File: config.mk
export PLATFORM = ihp-sg13g2
export DESIGN_NAME = life_game_controller_flat
export DESIGN_NICKNAME = d
export VERILOG_FILES = /design/src/rtl/life_game_pkg.sv /design/src/rtl/life_game_controller_if.sv /design/src/rtl/button_debounce.sv /design/src/rtl/life_game_controller.sv /design/src/flat_wrapper.sv
export SDC_FILE = /design/constraint.sdc
export NUM_CORES = 1
export LEC_CHECK = 0
export ABC_AREA = 1
export BUFFER_PORTS_ARGS = -buffer_cell sg13g2_buf_2
export CORE_UTILIZATION = 60
export DETAILED_ROUTE_END_ITERATION = 6
export PLACE_DENSITY_LB_ADDON = 0.2
export REMOVE_ABC_BUFFERS = 1
export SLEW_MARGIN = 20
export SYNTH_ARGS = -nofsm -noshare
export SYNTH_HDL_FRONTEND = slang
export SYNTH_HIERARCHICAL = 1
export SYNTH_SLANG_ARGS = --single-unit
File: constraint.sdc
create_clock -name clock -period 1.8 [get_ports clock]
set_input_delay 0.18 -clock clock [delete_from_list [all_inputs] [get_ports clock]]
set_output_delay 0.18 -clock clock [all_outputs]
set_load 0.05 [all_outputs]
File: src/rtl/life_game_pkg.sv
// ---------------------------------------------------------------------------
// life_game_pkg
// Shared definitions for the Game of Life control block:
//   - controller FSM state encoding
//   - button bit positions inside the 4-bit button bus
//   - speed field width and the frames-per-generation helper
// ---------------------------------------------------------------------------
package life_game_pkg;

    localparam int SPEED_WIDTH = 3;
    localparam int NUM_BUTTONS = 4;

    localparam int BTN_RUN   = 0;
    localparam int BTN_STEP  = 1;
    localparam int BTN_SPEED = 2;
    localparam int BTN_CLEAR = 3;

    typedef enum logic [1:0] {
        PAUSED        = 2'd0,
        RUNNING       = 2'd1,
        STEP_PENDING  = 2'd2,
        CLEAR_PENDING = 2'd3
    } ctrl_state_t;

    // Last frame-counter value of a generation period. The period is
    // 2^(7-level) frames, so the terminal count is that power of two minus 1
    // (127 at level 0, 0 at level 7).
    function automatic logic [7:0] period_last(input logic [SPEED_WIDTH-1:0] level);
        return (8'd1 << (3'd7 - level)) - 8'd1;
    endfunction

endpackage

File: src/rtl/life_game_controller_if.sv
// ---------------------------------------------------------------------------
// life_game_controller_if
// Bundles the controller's user/video inputs and map-datapath outputs.
//   button[3:0]   raw buttons (run, step, speed, clear)
//   frame_start   one-cycle pulse per video frame
//   gen_advance   one-cycle "compute next generation" command
//   gen_clear     one-cycle "empty the map" command
//   running       high while the simulation free-runs
//   speed_level   current speed, 0 slowest .. 7 fastest
//   generation    generations advanced since reset or last clear
// master: the controller side.  slave: the environment / datapath side.
// ---------------------------------------------------------------------------
interface life_game_controller_if;
    import life_game_pkg::*;

    logic [NUM_BUTTONS-1:0] button;
    logic                   frame_start;
    logic                   gen_advance;
    logic                   gen_clear;
    logic                   running;
    logic [SPEED_WIDTH-1:0] speed_level;
    logic [15:0]            generation;

    modport master (
        input  button,
        input  frame_start,
        output gen_advance,
        output gen_clear,
        output running,
        output speed_level,
        output generation
    );

    modport slave (
        output button,
        output frame_start,
        input  gen_advance,
        input  gen_clear,
        input  running,
        input  speed_level,
        input  generation
    );

endinterface

File: src/rtl/button_debounce.sv
// ---------------------------------------------------------------------------
// button_debounce
// One raw button -> 2-flop synchronizer -> debouncer -> rising-edge pulse.
//   clock   sole clock
//   reset   synchronous, active-high
//   button  raw asynchronous button level
//   press   one-cycle pulse when the debounced level goes 0 -> 1
// The debounced level only follows the synchronized input after it has
// differed for DEBOUNCE_CYCLES consecutive cycles; any agreement in between
// restarts the count.
// ---------------------------------------------------------------------------
module button_debounce #(
    parameter int DEBOUNCE_CYCLES = 500000
) (
    input  logic clock,
    input  logic reset,
    input  logic button,
    output logic press
);

    localparam int CNT_W = (DEBOUNCE_CYCLES > 1) ? $clog2(DEBOUNCE_CYCLES) : 1;
    localparam logic [CNT_W-1:0] CNT_LAST = CNT_W'(DEBOUNCE_CYCLES - 1);

    logic [1:0]       sync_reg;
    logic             stable_reg;
    logic [CNT_W-1:0] cnt_reg;
    logic             press_reg;

    always_ff @(posedge clock) begin
        if (reset) begin
            sync_reg   <= '0;
            stable_reg <= 1'b0;
            cnt_reg    <= '0;
            press_reg  <= 1'b0;
        end else begin
            sync_reg  <= {sync_reg[0], button};
            press_reg <= 1'b0;
            if (sync_reg[1] != stable_reg) begin
                if (cnt_reg == CNT_LAST) begin
                    // Nth consecutive differing cycle: accept the new level.
                    stable_reg <= sync_reg[1];
                    cnt_reg    <= '0;
                    press_reg  <= sync_reg[1];
                end else begin
                    cnt_reg <= cnt_reg + CNT_W'(1);
                end
            end else begin
                cnt_reg <= '0;
            end
        end
    end

    assign press = press_reg;

endmodule

File: src/rtl/life_game_controller.sv
// ---------------------------------------------------------------------------
// life_game_controller
// Run/pause/step/clear/speed control for a Game of Life map datapath.
//   clock  sole clock, all logic on its rising edge
//   reset  synchronous, active-high
//   ctrl   life_game_controller_if.master (buttons, frame_start in;
//          gen_advance, gen_clear, running, speed_level, generation out)
// Commands to the datapath are only ever issued the cycle after a
// frame_start sample, so the map is updated during vertical blank.
// ---------------------------------------------------------------------------
module life_game_controller
    import life_game_pkg::*;
#(
    parameter int DEBOUNCE_CYCLES = 500000,
    parameter int SPEED_DEFAULT   = 4
) (
    input logic                    clock,
    input logic                    reset,
    life_game_controller_if.master ctrl
);

    logic [NUM_BUTTONS-1:0] press_evt;

    generate
        for (genvar gi = 0; gi < NUM_BUTTONS; gi++) begin : g_btn
            button_debounce #(
                .DEBOUNCE_CYCLES(DEBOUNCE_CYCLES)
            ) u_debounce (
                .clock  (clock),
                .reset  (reset),
                .button (ctrl.button[gi]),
                .press  (press_evt[gi])
            );
        end
    endgenerate

    ctrl_state_t            state_reg;
    logic [7:0]             frame_cnt_reg;
    logic [SPEED_WIDTH-1:0] speed_reg;
    logic [15:0]            gen_reg;
    logic                   gen_advance_reg;
    logic                   gen_clear_reg;
    logic                   running_reg;

    logic gen_due;
    assign gen_due = ctrl.frame_start && (frame_cnt_reg == period_last(speed_reg));

    always_ff @(posedge clock) begin
        if (reset) begin
            state_reg       <= PAUSED;
            frame_cnt_reg   <= '0;
            speed_reg       <= SPEED_WIDTH'(SPEED_DEFAULT);
            gen_reg         <= '0;
            gen_advance_reg <= 1'b0;
            gen_clear_reg   <= 1'b0;
            running_reg     <= 1'b0;
        end else begin
            gen_advance_reg <= 1'b0;
            gen_clear_reg   <= 1'b0;

            if (press_evt[BTN_CLEAR]) begin
                // Clear outranks everything, including a due generation.
                state_reg   <= CLEAR_PENDING;
                running_reg <= 1'b0;
            end else begin
                case (state_reg)
                    PAUSED: begin
                        if (press_evt[BTN_RUN]) begin
                            state_reg     <= RUNNING;
                            running_reg   <= 1'b1;
                            frame_cnt_reg <= '0;
                        end else if (press_evt[BTN_STEP]) begin
                            state_reg <= STEP_PENDING;
                        end
                    end
                    RUNNING: begin
                        if (press_evt[BTN_RUN]) begin
                            state_reg     <= PAUSED;
                            running_reg   <= 1'b0;
                            frame_cnt_reg <= '0;
                        end else if (gen_due) begin
                            gen_advance_reg <= 1'b1;
                            gen_reg         <= gen_reg + 16'd1;
                            frame_cnt_reg   <= '0;
                        end else if (ctrl.frame_start) begin
                            frame_cnt_reg <= frame_cnt_reg + 8'd1;
                        end
                    end
                    STEP_PENDING: begin
                        if (ctrl.frame_start) begin
                            gen_advance_reg <= 1'b1;
                            gen_reg         <= gen_reg + 16'd1;
                            state_reg       <= PAUSED;
                            frame_cnt_reg   <= '0;
                        end
                    end
                    CLEAR_PENDING: begin
                        if (ctrl.frame_start) begin
                            gen_clear_reg <= 1'b1;
                            gen_reg       <= '0;
                            state_reg     <= PAUSED;
                            frame_cnt_reg <= '0;
                        end
                    end
                    default: begin
                        state_reg   <= PAUSED;
                        running_reg <= 1'b0;
                    end
                endcase
            end

            // Speed is independent of the other buttons; placed last so its
            // counter restart wins over any frame-counter update above.
            if (press_evt[BTN_SPEED]) begin
                speed_reg     <= speed_reg + SPEED_WIDTH'(1);
                frame_cnt_reg <= '0;
            end
        end
    end

    assign ctrl.gen_advance = gen_advance_reg;
    assign ctrl.gen_clear   = gen_clear_reg;
    assign ctrl.running     = running_reg;
    assign ctrl.speed_level = speed_reg;
    assign ctrl.generation  = gen_reg;

endmodule

File: src/flat_wrapper.sv
// flat-port wrapper written by rule: the top's interface ports become plain ports
module life_game_controller_flat import life_game_pkg::*;
#(
    parameter int DEBOUNCE_CYCLES = 500000,
    parameter int SPEED_DEFAULT   = 4
)
  (clock, reset, ctrl_button, ctrl_frame_start, ctrl_gen_advance, ctrl_gen_clear, ctrl_running, ctrl_speed_level, ctrl_generation);
  life_game_controller_if ctrl_i ();
  input logic clock;
  input logic reset;
  input wire logic [$bits(ctrl_i.button)-1:0] ctrl_button;
  input wire logic [$bits(ctrl_i.frame_start)-1:0] ctrl_frame_start;
  output wire logic [$bits(ctrl_i.gen_advance)-1:0] ctrl_gen_advance;
  output wire logic [$bits(ctrl_i.gen_clear)-1:0] ctrl_gen_clear;
  output wire logic [$bits(ctrl_i.running)-1:0] ctrl_running;
  output wire logic [$bits(ctrl_i.speed_level)-1:0] ctrl_speed_level;
  output wire logic [$bits(ctrl_i.generation)-1:0] ctrl_generation;
  assign ctrl_i.button = ctrl_button;
  assign ctrl_i.frame_start = ctrl_frame_start;
  assign ctrl_gen_advance = ctrl_i.gen_advance;
  assign ctrl_gen_clear = ctrl_i.gen_clear;
  assign ctrl_running = ctrl_i.running;
  assign ctrl_speed_level = ctrl_i.speed_level;
  assign ctrl_generation = ctrl_i.generation;
  life_game_controller #(.DEBOUNCE_CYCLES(DEBOUNCE_CYCLES), .SPEED_DEFAULT(SPEED_DEFAULT)) u_core (.clock(clock), .reset(reset), .ctrl(ctrl_i));
endmodule
==> flow_summary.json, run 1 <==
{
  "grt_pass1_wl_um": 26400,
  "synth_cell_type_count": 28,
  "ys_warn_count": 8,
  "clock_skew_ns": 0.0211,
  "irDropWorstVdd_mv": 12.9,
  "cp_data_arrival_time_ns": 2.13,
  "power_per_cell_area_nw_per_um2": 456,
  "min_period_ns": 1.85,
  "reg2reg_to": "u_core/g_btn[3].u_debounce/cnt_reg[3]",
  "num-fill-cells": 781,
  "maxSlewViolCount": 0,
  "io_buffers": 28,
  "p_leak_nw": 351,
  "fmax_mhz": 541,
  "yosysTopAreaCellShare": 0.560,
  "finalHoldViolCount": 0,
  "via_count": 4847,
  "syn_inst": 676,
  "hp-start": "u_core/g_btn[2].u_debounce/sync_reg[0]",
  "dp_worst_setup_slack_ns": 0.124,
  "drv_fanout": 1,
  "cp.required_ns": 2.08,
  "cts_tree": "done",
  "drc": 0,
  "ys_ff_latch": 124,
  "grt_max_degree": 17,
  "area_growth_pct": 21.4,
  "worst_slew_pin_slew_ns": 0.326,
  "postCtsResizedCells": 0,
  "io_pins": 29,
  "tap_cells": 0,
  "rsz0062_at_grt": "yes",
  "hold_path.class": "reg -> reg",
  "cts_sinks": 124,
  "synth_largest_area_cell": "dfrbpq_1",
  "synth_area_leaders": "dfrbpq_1 (56%), nor2_1 (7.6%), nor3_1 (7.1%), inv_1 (4.3%), nand2_1 (4.2%)",
  "avgSynthCellArea_um2": 16.1,
  "globalRouteOverflowTotal": 0,
  "gp_congestion": 0.461,
  "htreeDepth": 5,
  "grt_antenna_before_repair": 0,
  "die_w_um": 169,
  "drt_iter0_markers": 265,
  "path_clk_slew_ns": 0.04,
  "wl_um": 15800,
  "whs_path_depth": 1,
  "hold_end": "u_core/g_btn[2].u_debounce/sync_reg[1]",
  "viasPerCell": 5.27,
  "utilization": 0.744,
  "power_mw": 6.00,
  "reg2reg_slack_ns": -0.05,
  "dr.pass1.iters": 5,
  "ys_seq_area_frac": 0.560,
  "cap_viol_max_count": 0,
  "worstPathMaxFanout": 4,
  "wl_metal3_um": 6270,
  "wl_per_cell_um": 17.2,
  "diodes": 0,
  "drive_gt1_frac": 0.145,
  "crit_path_start_kind": "flop",
  "finalSetupViolCount": 1,
  "r2r_start": "u_core/g_btn[3].u_debounce/cnt_reg[0]",
  "largest_reg_flops": 76,
  "mostFrequentLayoutCells": "dfrbpq_1 (124), tiehi (124), nor2_1 (113)",
  "clk_latency_ns": 0.43,
  "layout_setup_ws_ns": -0.0491,
  "r2r_cells": 20,
  "wl_metal2_um": 8980,
  "root_buffer": "buf_4",
  "crit_type": "reg -> reg",
  "initial_core_util": 0.612,
  "nets": 924,
  "numCtsBuffers": 49,
  "holdWs_ns": 0.252,
  "cts_buffer_depth": 3,
  "rows": 35,
  "gr-usage-all-layers": 0.0761,
  "slew_headroom": 0.870,
  "ant_nets": 0,
  "violations": "max-fanout violations, negative setup slack",
  "dpl.hpwl_um": 11300,
  "core_um2": 17700,
  "dieArea_um2": 28700,
  "post-route-period-util": 1.03,
  "syn-cell-area_um2": 10900,
  "crit_path_end_kind": "flop",
  "wl_metal4_um": 546,
  "dieHeight_um": 169,
  "status": "finished with violations",
  "grt_pass1_vias": 4766
}
worst max path at each step:
stage | startpoint | to | slack (ns)
floorplan | u_core/g_btn[0].u_debounce/cnt_reg[1] | u_core/g_btn[0].u_debounce/cnt_reg[18] | 0.35
global placement | u_core/g_btn[3].u_debounce/cnt_reg[0] | u_core/g_btn[3].u_debounce/cnt_reg[18] | 0.23
CTS | u_core/g_btn[2].u_debounce/cnt_reg[0] | u_core/g_btn[2].u_debounce/cnt_reg[18] | 0.11
global route | u_core/g_btn[3].u_debounce/cnt_reg[0] | u_core/g_btn[3].u_debounce/cnt_reg[3] | -0.14
detailed placement | u_core/g_btn[1].u_debounce/cnt_reg[0] | u_core/g_btn[1].u_debounce/cnt_reg[18] | 0.12
finish | u_core/g_btn[3].u_debounce/cnt_reg[0] | u_core/g_btn[3].u_debounce/cnt_reg[3] | -0.05
report_power, final:
| group | internal (mW) | total (mW) | switching (mW) |
|---|---|---|---|
| combinational | 0.0394 | 0.134 | 0.0947 |
| sequential | 3.75 | 3.76 | 0.0120 |
| clock | 1.32 | 2.11 | 0.789 |
| total | 5.11 | 6.00 | 0.896 |
layout make-up:
cell class | instances | area (um2) | area share
Sequential cell | 124 | 6070 | 0.461
Multi-Input combinational cell | 452 | 4160 | 0.316
Tie cell | 124 | 900 | 0.0683
Clock buffer | 49 | 856 | 0.0650
Timing Repair Buffer | 80 | 695 | 0.0527
Inverter | 86 | 470 | 0.0357
Clock inverter | 4 | 21.8 | 0.00165
synthesized netlist by cell type:
cell / count
buf_8: 3
a21oi_1: 27
and4_1: 4
tiehi: 5
nor3_1: 85
nor3_2: 16
nor2b_2: 9
nor2b_1: 25
nand2b_2: 4
o21ai_1: 10
nand2_2: 8
nand4_1: 21
nor2_1: 113
a21oi_2: 2
inv_2: 1
nand3_1: 19
nand2_1: 63
nor4_1: 9
nand2b_1: 6
buf_1: 6
a21o_1: 1
nand3b_1: 1
inv_1: 85
xnor2_1: 11
and2_1: 2
dfrbpq_1: 124
nor2_2: 14
xor2_1: 2
layer usage:
layer | track usage | vias up | part of all wire
Metal4 | 0.000796 | 0 | 0.035
Metal5 | 0 | - | 0
Metal2 | 0.200 | 2092 | 0.57
Metal3 | 0.113 | 94 | 0.40
Metal1 | - | 2661 | -
cells by family after synthesis:
kind of cell,synth area share
simple gates,0.331
flops,0.560
buf+inv,0.0538
compound gates,0.0348
xor+xnor,0.0174
other cells,0.00334
stage by stage:
stage | std cells | setup TNS [ns] | area (um2)
after floorplan | 786 | 0 | 11600
after global placement | 833 | 0 | 12000
after detailed placement | 833 | 0 | 12000
after CTS | 892 | 0 | 13000
after global routing | 919 | -0.314 | 13200
final | 919 | -0.0491 | 13200
critical path, stage by stage, from the launching register on:
cell	delay, ns
dfrbpq_1	0.21
nand3_1	0.18
buf_1	0.12
buf_1	0.07
buf_1	0.07
buf_1	0.07
buf_1	0.07
buf_1	0.07
buf_1	0.06
buf_1	0.06
buf_1	0.07
buf_1	0.07
buf_1	0.06
buf_1	0.06
buf_1	0.07
buf_1	0.07
buf_1	0.06
buf_1	0.07
inv_1	0.06
nor2_1	0.05
nor3_1	0.10
timing repair:
action                                 4_1_cts  5_1_grt
hold buffers                                 6        0
setup endpoints to repair                    0       11
setup buffers                                0       27
endpoints found under the hold margin        5        0
Note: power is estimated with default switching activity, not from simulation.
==> run 2, diff against run 1 <==
- CAP_MARGIN: default -> 40
- CORE_UTILIZATION: 60 -> 61
- clock period: 1.8 -> 2.3 ns (I/O delays scaled with it)
==> flow_summary.json, run 2 (synthesized netlist as in run 1, its figures left out) <==
{
  "status": "finished with violations",
  "violations": "max-fanout violations",
  "initial_core_util": 0.635,
  "gp_congestion": 0.449,
  "crit_path_start_kind": "flop",
  "drive_gt1_frac": 0.148,
  "gr-usage-all-layers": 0.0786,
  "rows": 34,
  "ant_nets": 0,
  "cts_buffer_depth": 3,
  "dpl.hpwl_um": 11200,
  "r2r_start": "u_core/g_btn[2].u_debounce/cnt_reg[0]",
  "mostFrequentLayoutCells": "dfrbpq_1 (124), tiehi (124), nor2_1 (113)",
  "cts_sinks": 124,
  "worst_slew_pin_slew_ns": 0.244,
  "postCtsSetupRepairBufs": 0,
  "clock_skew_ns": 0.00971,
  "via_count": 4787,
  "drv_fanout": 1,
  "reg2reg_slack_ns": 0.57,
  "fin_area_um2": 12900,
  "io_buffers": 28,
  "hold_end": "u_core/ctrl.speed_level[0]",
  "tap_cells": 0,
  "maxSlewViolCount": 0,
  "grt_antenna_before_repair": 0,
  "worstPathMaxFanout": 4,
  "min_period_ns": 1.73,
  "finalSetupViolCount": 0,
  "hold_path.class": "in -> reg",
  "holdWs_ns": 0.0204,
  "cap_viol_max_count": 0,
  "globalRouteOverflowTotal": 0,
  "hp-start": "reset",
  "reg2reg_to": "u_core/g_btn[2].u_debounce/cnt_reg[18]",
  "utilization": 0.756,
  "drt_iter0_markers": 250,
  "grt_pass1_vias": 4794,
  "r2r_cells": 9,
  "diodes": 0,
  "cp.required_ns": 2.60,
  "numCtsBuffers": 49,
  "p_leak_nw": 329,
  "finalHoldViolCount": 0,
  "power_per_cell_area_nw_per_um2": 364,
  "die_w_um": 168,
  "rsz0062_at_grt": "no",
  "wl_um": 15400,
  "root_buffer": "buf_4",
  "grt_max_degree": 17,
  "place_area_um2": 12000,
  "cts_hold_buf": 4,
  "grt_pass1_wl_um": 26800,
  "viasPerCell": 5.40,
  "post-route-period-util": 0.751,
  "clk_latency_ns": 0.43,
  "io_pins": 29,
  "whs_path_depth": 2,
  "fin_setup_tns_ns": 0,
  "dieHeight_um": 168,
  "largest_reg_flops": 76,
  "drc": 0,
  "path_clk_slew_ns": 0.03,
  "nets": 892,
  "crit_start": "u_core/g_btn[2].u_debounce/cnt_reg[0]",
  "dr.pass1.iters": 4,
  "cts_tree": "done",
  "fmax_mhz": 579,
  "htreeDepth": 5,
  "area_growth_pct": 19.0,
  "core_um2": 17100,
  "wl_per_cell_um": 17.4,
  "slew_headroom": 0.903,
  "postCtsResizedCells": 0,
  "irDropWorstVdd_mv": 5.75,
  "cp_data_arrival_time_ns": 2.03,
  "crit_type": "reg -> reg",
  "dieArea_um2": 28400,
  "crit_path_end_kind": "flop"
}
## run 2: cell types whose count changed in the layout (fill, tap and decap cells not counted), sizes merged
cell	previous run	this run
dlygate4sd3	6	4
buf	123	93
## run 2: power by group
group | internal, mW | switching [mW] | total (mW)
Combinational | 0.0284 | 0.0722 | 0.101
Clock | 1.04 | 0.628 | 1.66
Sequential | 2.93 | 0.00998 | 2.94
Total | 3.99 | 0.710 | 4.71
## run 2: worst max path at each step
stage	cells past startpoint	endpoint
finish	9	u_core/g_btn[2].u_debounce/cnt_reg[18]
floorplan	9	u_core/g_btn[0].u_debounce/cnt_reg[18]
detailed placement	9	u_core/g_btn[1].u_debounce/cnt_reg[18]
global placement	9	u_core/g_btn[1].u_debounce/cnt_reg[18]
CTS	9	u_core/g_btn[2].u_debounce/cnt_reg[18]
global route	9	u_core/g_btn[3].u_debounce/cnt_reg[18]
## run 2: final cells by class
| type | count | area [um2] |
|---|---|---|
| clock buffer | 49 | 856 |
| clock inverter | 4 | 21.8 |
| fill | 716 | 4170 |
| inverter | 86 | 470 |
| multi-input combinational | 452 | 4160 |
| sequential | 124 | 6070 |
| tie | 124 | 900 |
| timing repair buffer | 48 | 435 |
## run 2: per-stage QoR
stage | worst slack, ns | power, mW | cells
CTS | 0.610 | 4.72 | 887
global placement | 0.729 | 3.06 | 830
global route | 0.377 | 4.87 | 887
floorplan | 0.850 | 3.04 | 786
finish | 0.572 | 4.71 | 887
detailed placement | 0.642 | 3.06 | 830
## run 2: metal layers
metal   track usage  part of all wire  wire length, um  up-vias
Metal1            -                 -                -     2600
Metal2        0.210              0.56             8680     2069
Metal3        0.115              0.41             6270      116
Metal4            0             0.029              443        2
Metal5            0           0.00052                8        -
## run 2: worst max-delay path, cell delays in order (launching register included)
cell and delay [ns]:
dfrbpq_1 0.21, nand3_1 0.16, nor3_2 0.15, nand4_1 0.20, nor3_2 0.15, nand4_1 0.25, nor3_2 0.19, nand3_1 0.16
nand2b_2 0.05, nor2b_2 0.09
==> run 3, diff against run 2 <==
- ABC_AREA: 1 -> 0
- CORE_UTILIZATION: 61 -> 55
- clock period: 2.3 -> 1.5 ns (I/O delays scaled with it)
==> flow_summary.json, run 3 <==
{
  "status": "finished with violations",
  "violations": "max-fanout violations",
  "avgSynthCellArea_um2": 17.8,
  "wl_um": 19000,
  "path_delay_family": "simple AND/OR/NAND/NOR gates",
  "finalSetupViolCount": 0,
  "syn_inst": 699,
  "cts_tree": "done",
  "cp.required_ns": 1.75,
  "clock_skew_ns": 0.00460,
  "synth_comb_area_leader": "simple AND/OR/NAND/NOR gates",
  "fmax_mhz": 697,
  "diodes": 0,
  "crit_path_end_kind": "flop",
  "power_per_cell_area_nw_per_um2": 598,
  "via_count": 5319,
  "dieHeight_um": 185,
  "synth_xor_area_frac": 0.0877,
  "synth_commonest_cells": "dfrbpq_1 (124), nor2_1 (65), xnor2_1 (62), nor2_2 (40), nand2_1 (39)",
  "htreeDepth": 5,
  "cpMaxStageDelayCell": "dfrbpq_1",
  "grt_pass1_vias": 5375,
  "dr.pass1.iters": 5,
  "dieArea_um2": 34300,
  "finalHoldViolCount": 0,
  "yosysMostFrequentCell": "dfrbpq_1",
  "path_common_cell": "and4_2",
  "num-fill-cells": 1035,
  "globalRouteOverflowTotal": 0,
  "drv_fanout": 1,
  "area_growth_pct": 21.3,
  "cp_data_arrival_time_ns": 1.68,
  "rows": 39,
  "cts_buffer_depth": 3,
  "tap_cells": 0,
  "crit_chain": "and4_1 > and4_2 > and4_2 > nand4_1 > a21oi_1 > mux2_1",
  "grt_pass1_wl_um": 32100,
  "viasPerCell": 5.75,
  "worstPathMaxFanout": 5,
  "largest_reg_flops": 76,
  "mostFrequentLayoutCells": "tiehi (124), dfrbpq_1 (122), nor2_1 (65)",
  "crit_buf_inv": 0,
  "ant_nets": 0,
  "critPathMaxStageDelay_ns": 0.23,
  "numCtsBuffers": 49,
  "ys_seq_area_frac": 0.489,
  "rsz0062_at_grt": "no",
  "synth_compound_area_frac": 0.0479,
  "mostFrequentLayoutCell": "tiehi",
  "p_leak_nw": 528,
  "ys_ff_latch": 124,
  "clk_latency_ns": 0.37,
  "maxSlewViolCount": 0,
  "synth_area_leaders": "dfrbpq_1 (49%), xnor2_1 (7.2%), nor2_1 (3.8%), mux2_1 (3.7%), nor2_2 (3.5%)",
  "gp_congestion": 0.451,
  "r2r_cells": 6,
  "synth_largest_area_cell": "dfrbpq_1",
  "drt_iter0_markers": 349,
  "crit_path_start_kind": "flop",
  "core_um2": 22100,
  "io_buffers": 28,
  "synth_top_flop_cell": "dfrbpq_1",
  "worst_slew_pin_slew_ns": 0.378,
  "io_pins": 29,
  "min_period_ns": 1.43,
  "syn-cell-area_um2": 12400,
  "grt_max_degree": 17,
  "crit_type": "reg -> reg",
  "gr-usage-all-layers": 0.0786,
  "ys_warn_count": 8,
  "synthSimpleGateAreaFrac": 0.288,
  "cap_viol_max_count": 0,
  "drc": 0,
  "power_mw": 9.01,
  "root_buffer": "buf_8",
  "nets": 930,
  "holdWs_ns": 0.0766,
  "initial_core_util": 0.562,
  "wl_per_cell_um": 20.5,
  "hold_path.class": "in -> reg",
  "drive_gt1_frac": 0.157,
  "grt_antenna_before_repair": 0,
  "path_clk_slew_ns": 0.02,
  "die_w_um": 185,
  "whs_path_depth": 4,
  "post-route-period-util": 0.956,
  "dpl.hpwl_um": 13600,
  "utilization": 0.683,
  "fin_setup_tns_ns": 0,
  "cts_sinks": 124,
  "slew_headroom": 0.849,
  "synthMuxAreaShare": 0.0365,
  "synth_cell_type_count": 36,
  "irDropWorstVdd_mv": 4.93,
  "crit_cells": 6,
  "yosysTopAreaCellShare": 0.489
}
[run 3: cell type report]
class	count	area, um2	area share
clock inverters	4	21.8	0.00144
flip-flops and latches	124	6080	0.403
clock buffers	49	1500	0.0998
multi-input cells	524	5720	0.379
tie cells	124	900	0.0597
repair buffers	79	733	0.0486
inverters	21	114	0.00759
[run 3: worst reg2reg max path: stages (launching register included)]
cell,delay (ns)
dfrbpq_1,0.23
and4_1,0.19
and4_2,0.23
and4_2,0.23
nand4_1,0.15
a21oi_1,0.12
mux2_1,0.18
[run 3: where the power goes]
group | internal, mW | total (mW) | switching [mW]
combinational | 0.0341 | 0.111 | 0.0772
sequential | 4.49 | 4.50 | 0.00595
clock | 3.16 | 4.40 | 1.24
total | 7.69 | 9.01 | 1.33
[run 3: cells by family (layout without fill, tap and decap cells)]
group | after synthesis | count (layout)
buf+inv | 46 | 153
other cells | 5 | 124
simple gates | 368 | 368
xor+xnor | 75 | 75
compound gates | 56 | 56
flops | 124 | 124
mux | 25 | 25
[run 3: per-stage QoR]
step,setup WS (ns),area (um2),std cells
finish,0.0654,15100,925
global route,0.00158,15100,925
CTS,0.0508,15100,925
detailed placement,0.0840,13400,865
global placement,0.108,13400,865
floorplan,-0.373,12800,793
[run 3: timing repair]
action	in CTS	in global routing
hold buffers	7	0
setup endpoints to repair	0	6
resized for setup	0	2
setup buffers	0	0
hold endpoints to repair	6	0
[run 3: per-layer routing]
layer / global-route usage / wire length [um]
Metal2: 0.216 / 10900
Metal3: 0.110 / 7540
Metal4: 0.000655 / 582
Metal5: 0 / 12
[run 3: worst paths after layout]
path	from	to	slack, ns
worst max-delay path	u_core/ctrl.generation[4]	u_core/ctrl.generation[15]	0.07
worst min-delay path	ctrl_frame_start	u_core/state_reg[1]	0.08
worst max register to register	u_core/ctrl.generation[4]	u_core/ctrl.generation[15]	0.07
worst min register to register	u_core/g_btn[3].u_debounce/sync_reg[0]	u_core/g_btn[3].u_debounce/sync_reg[1]	0.25
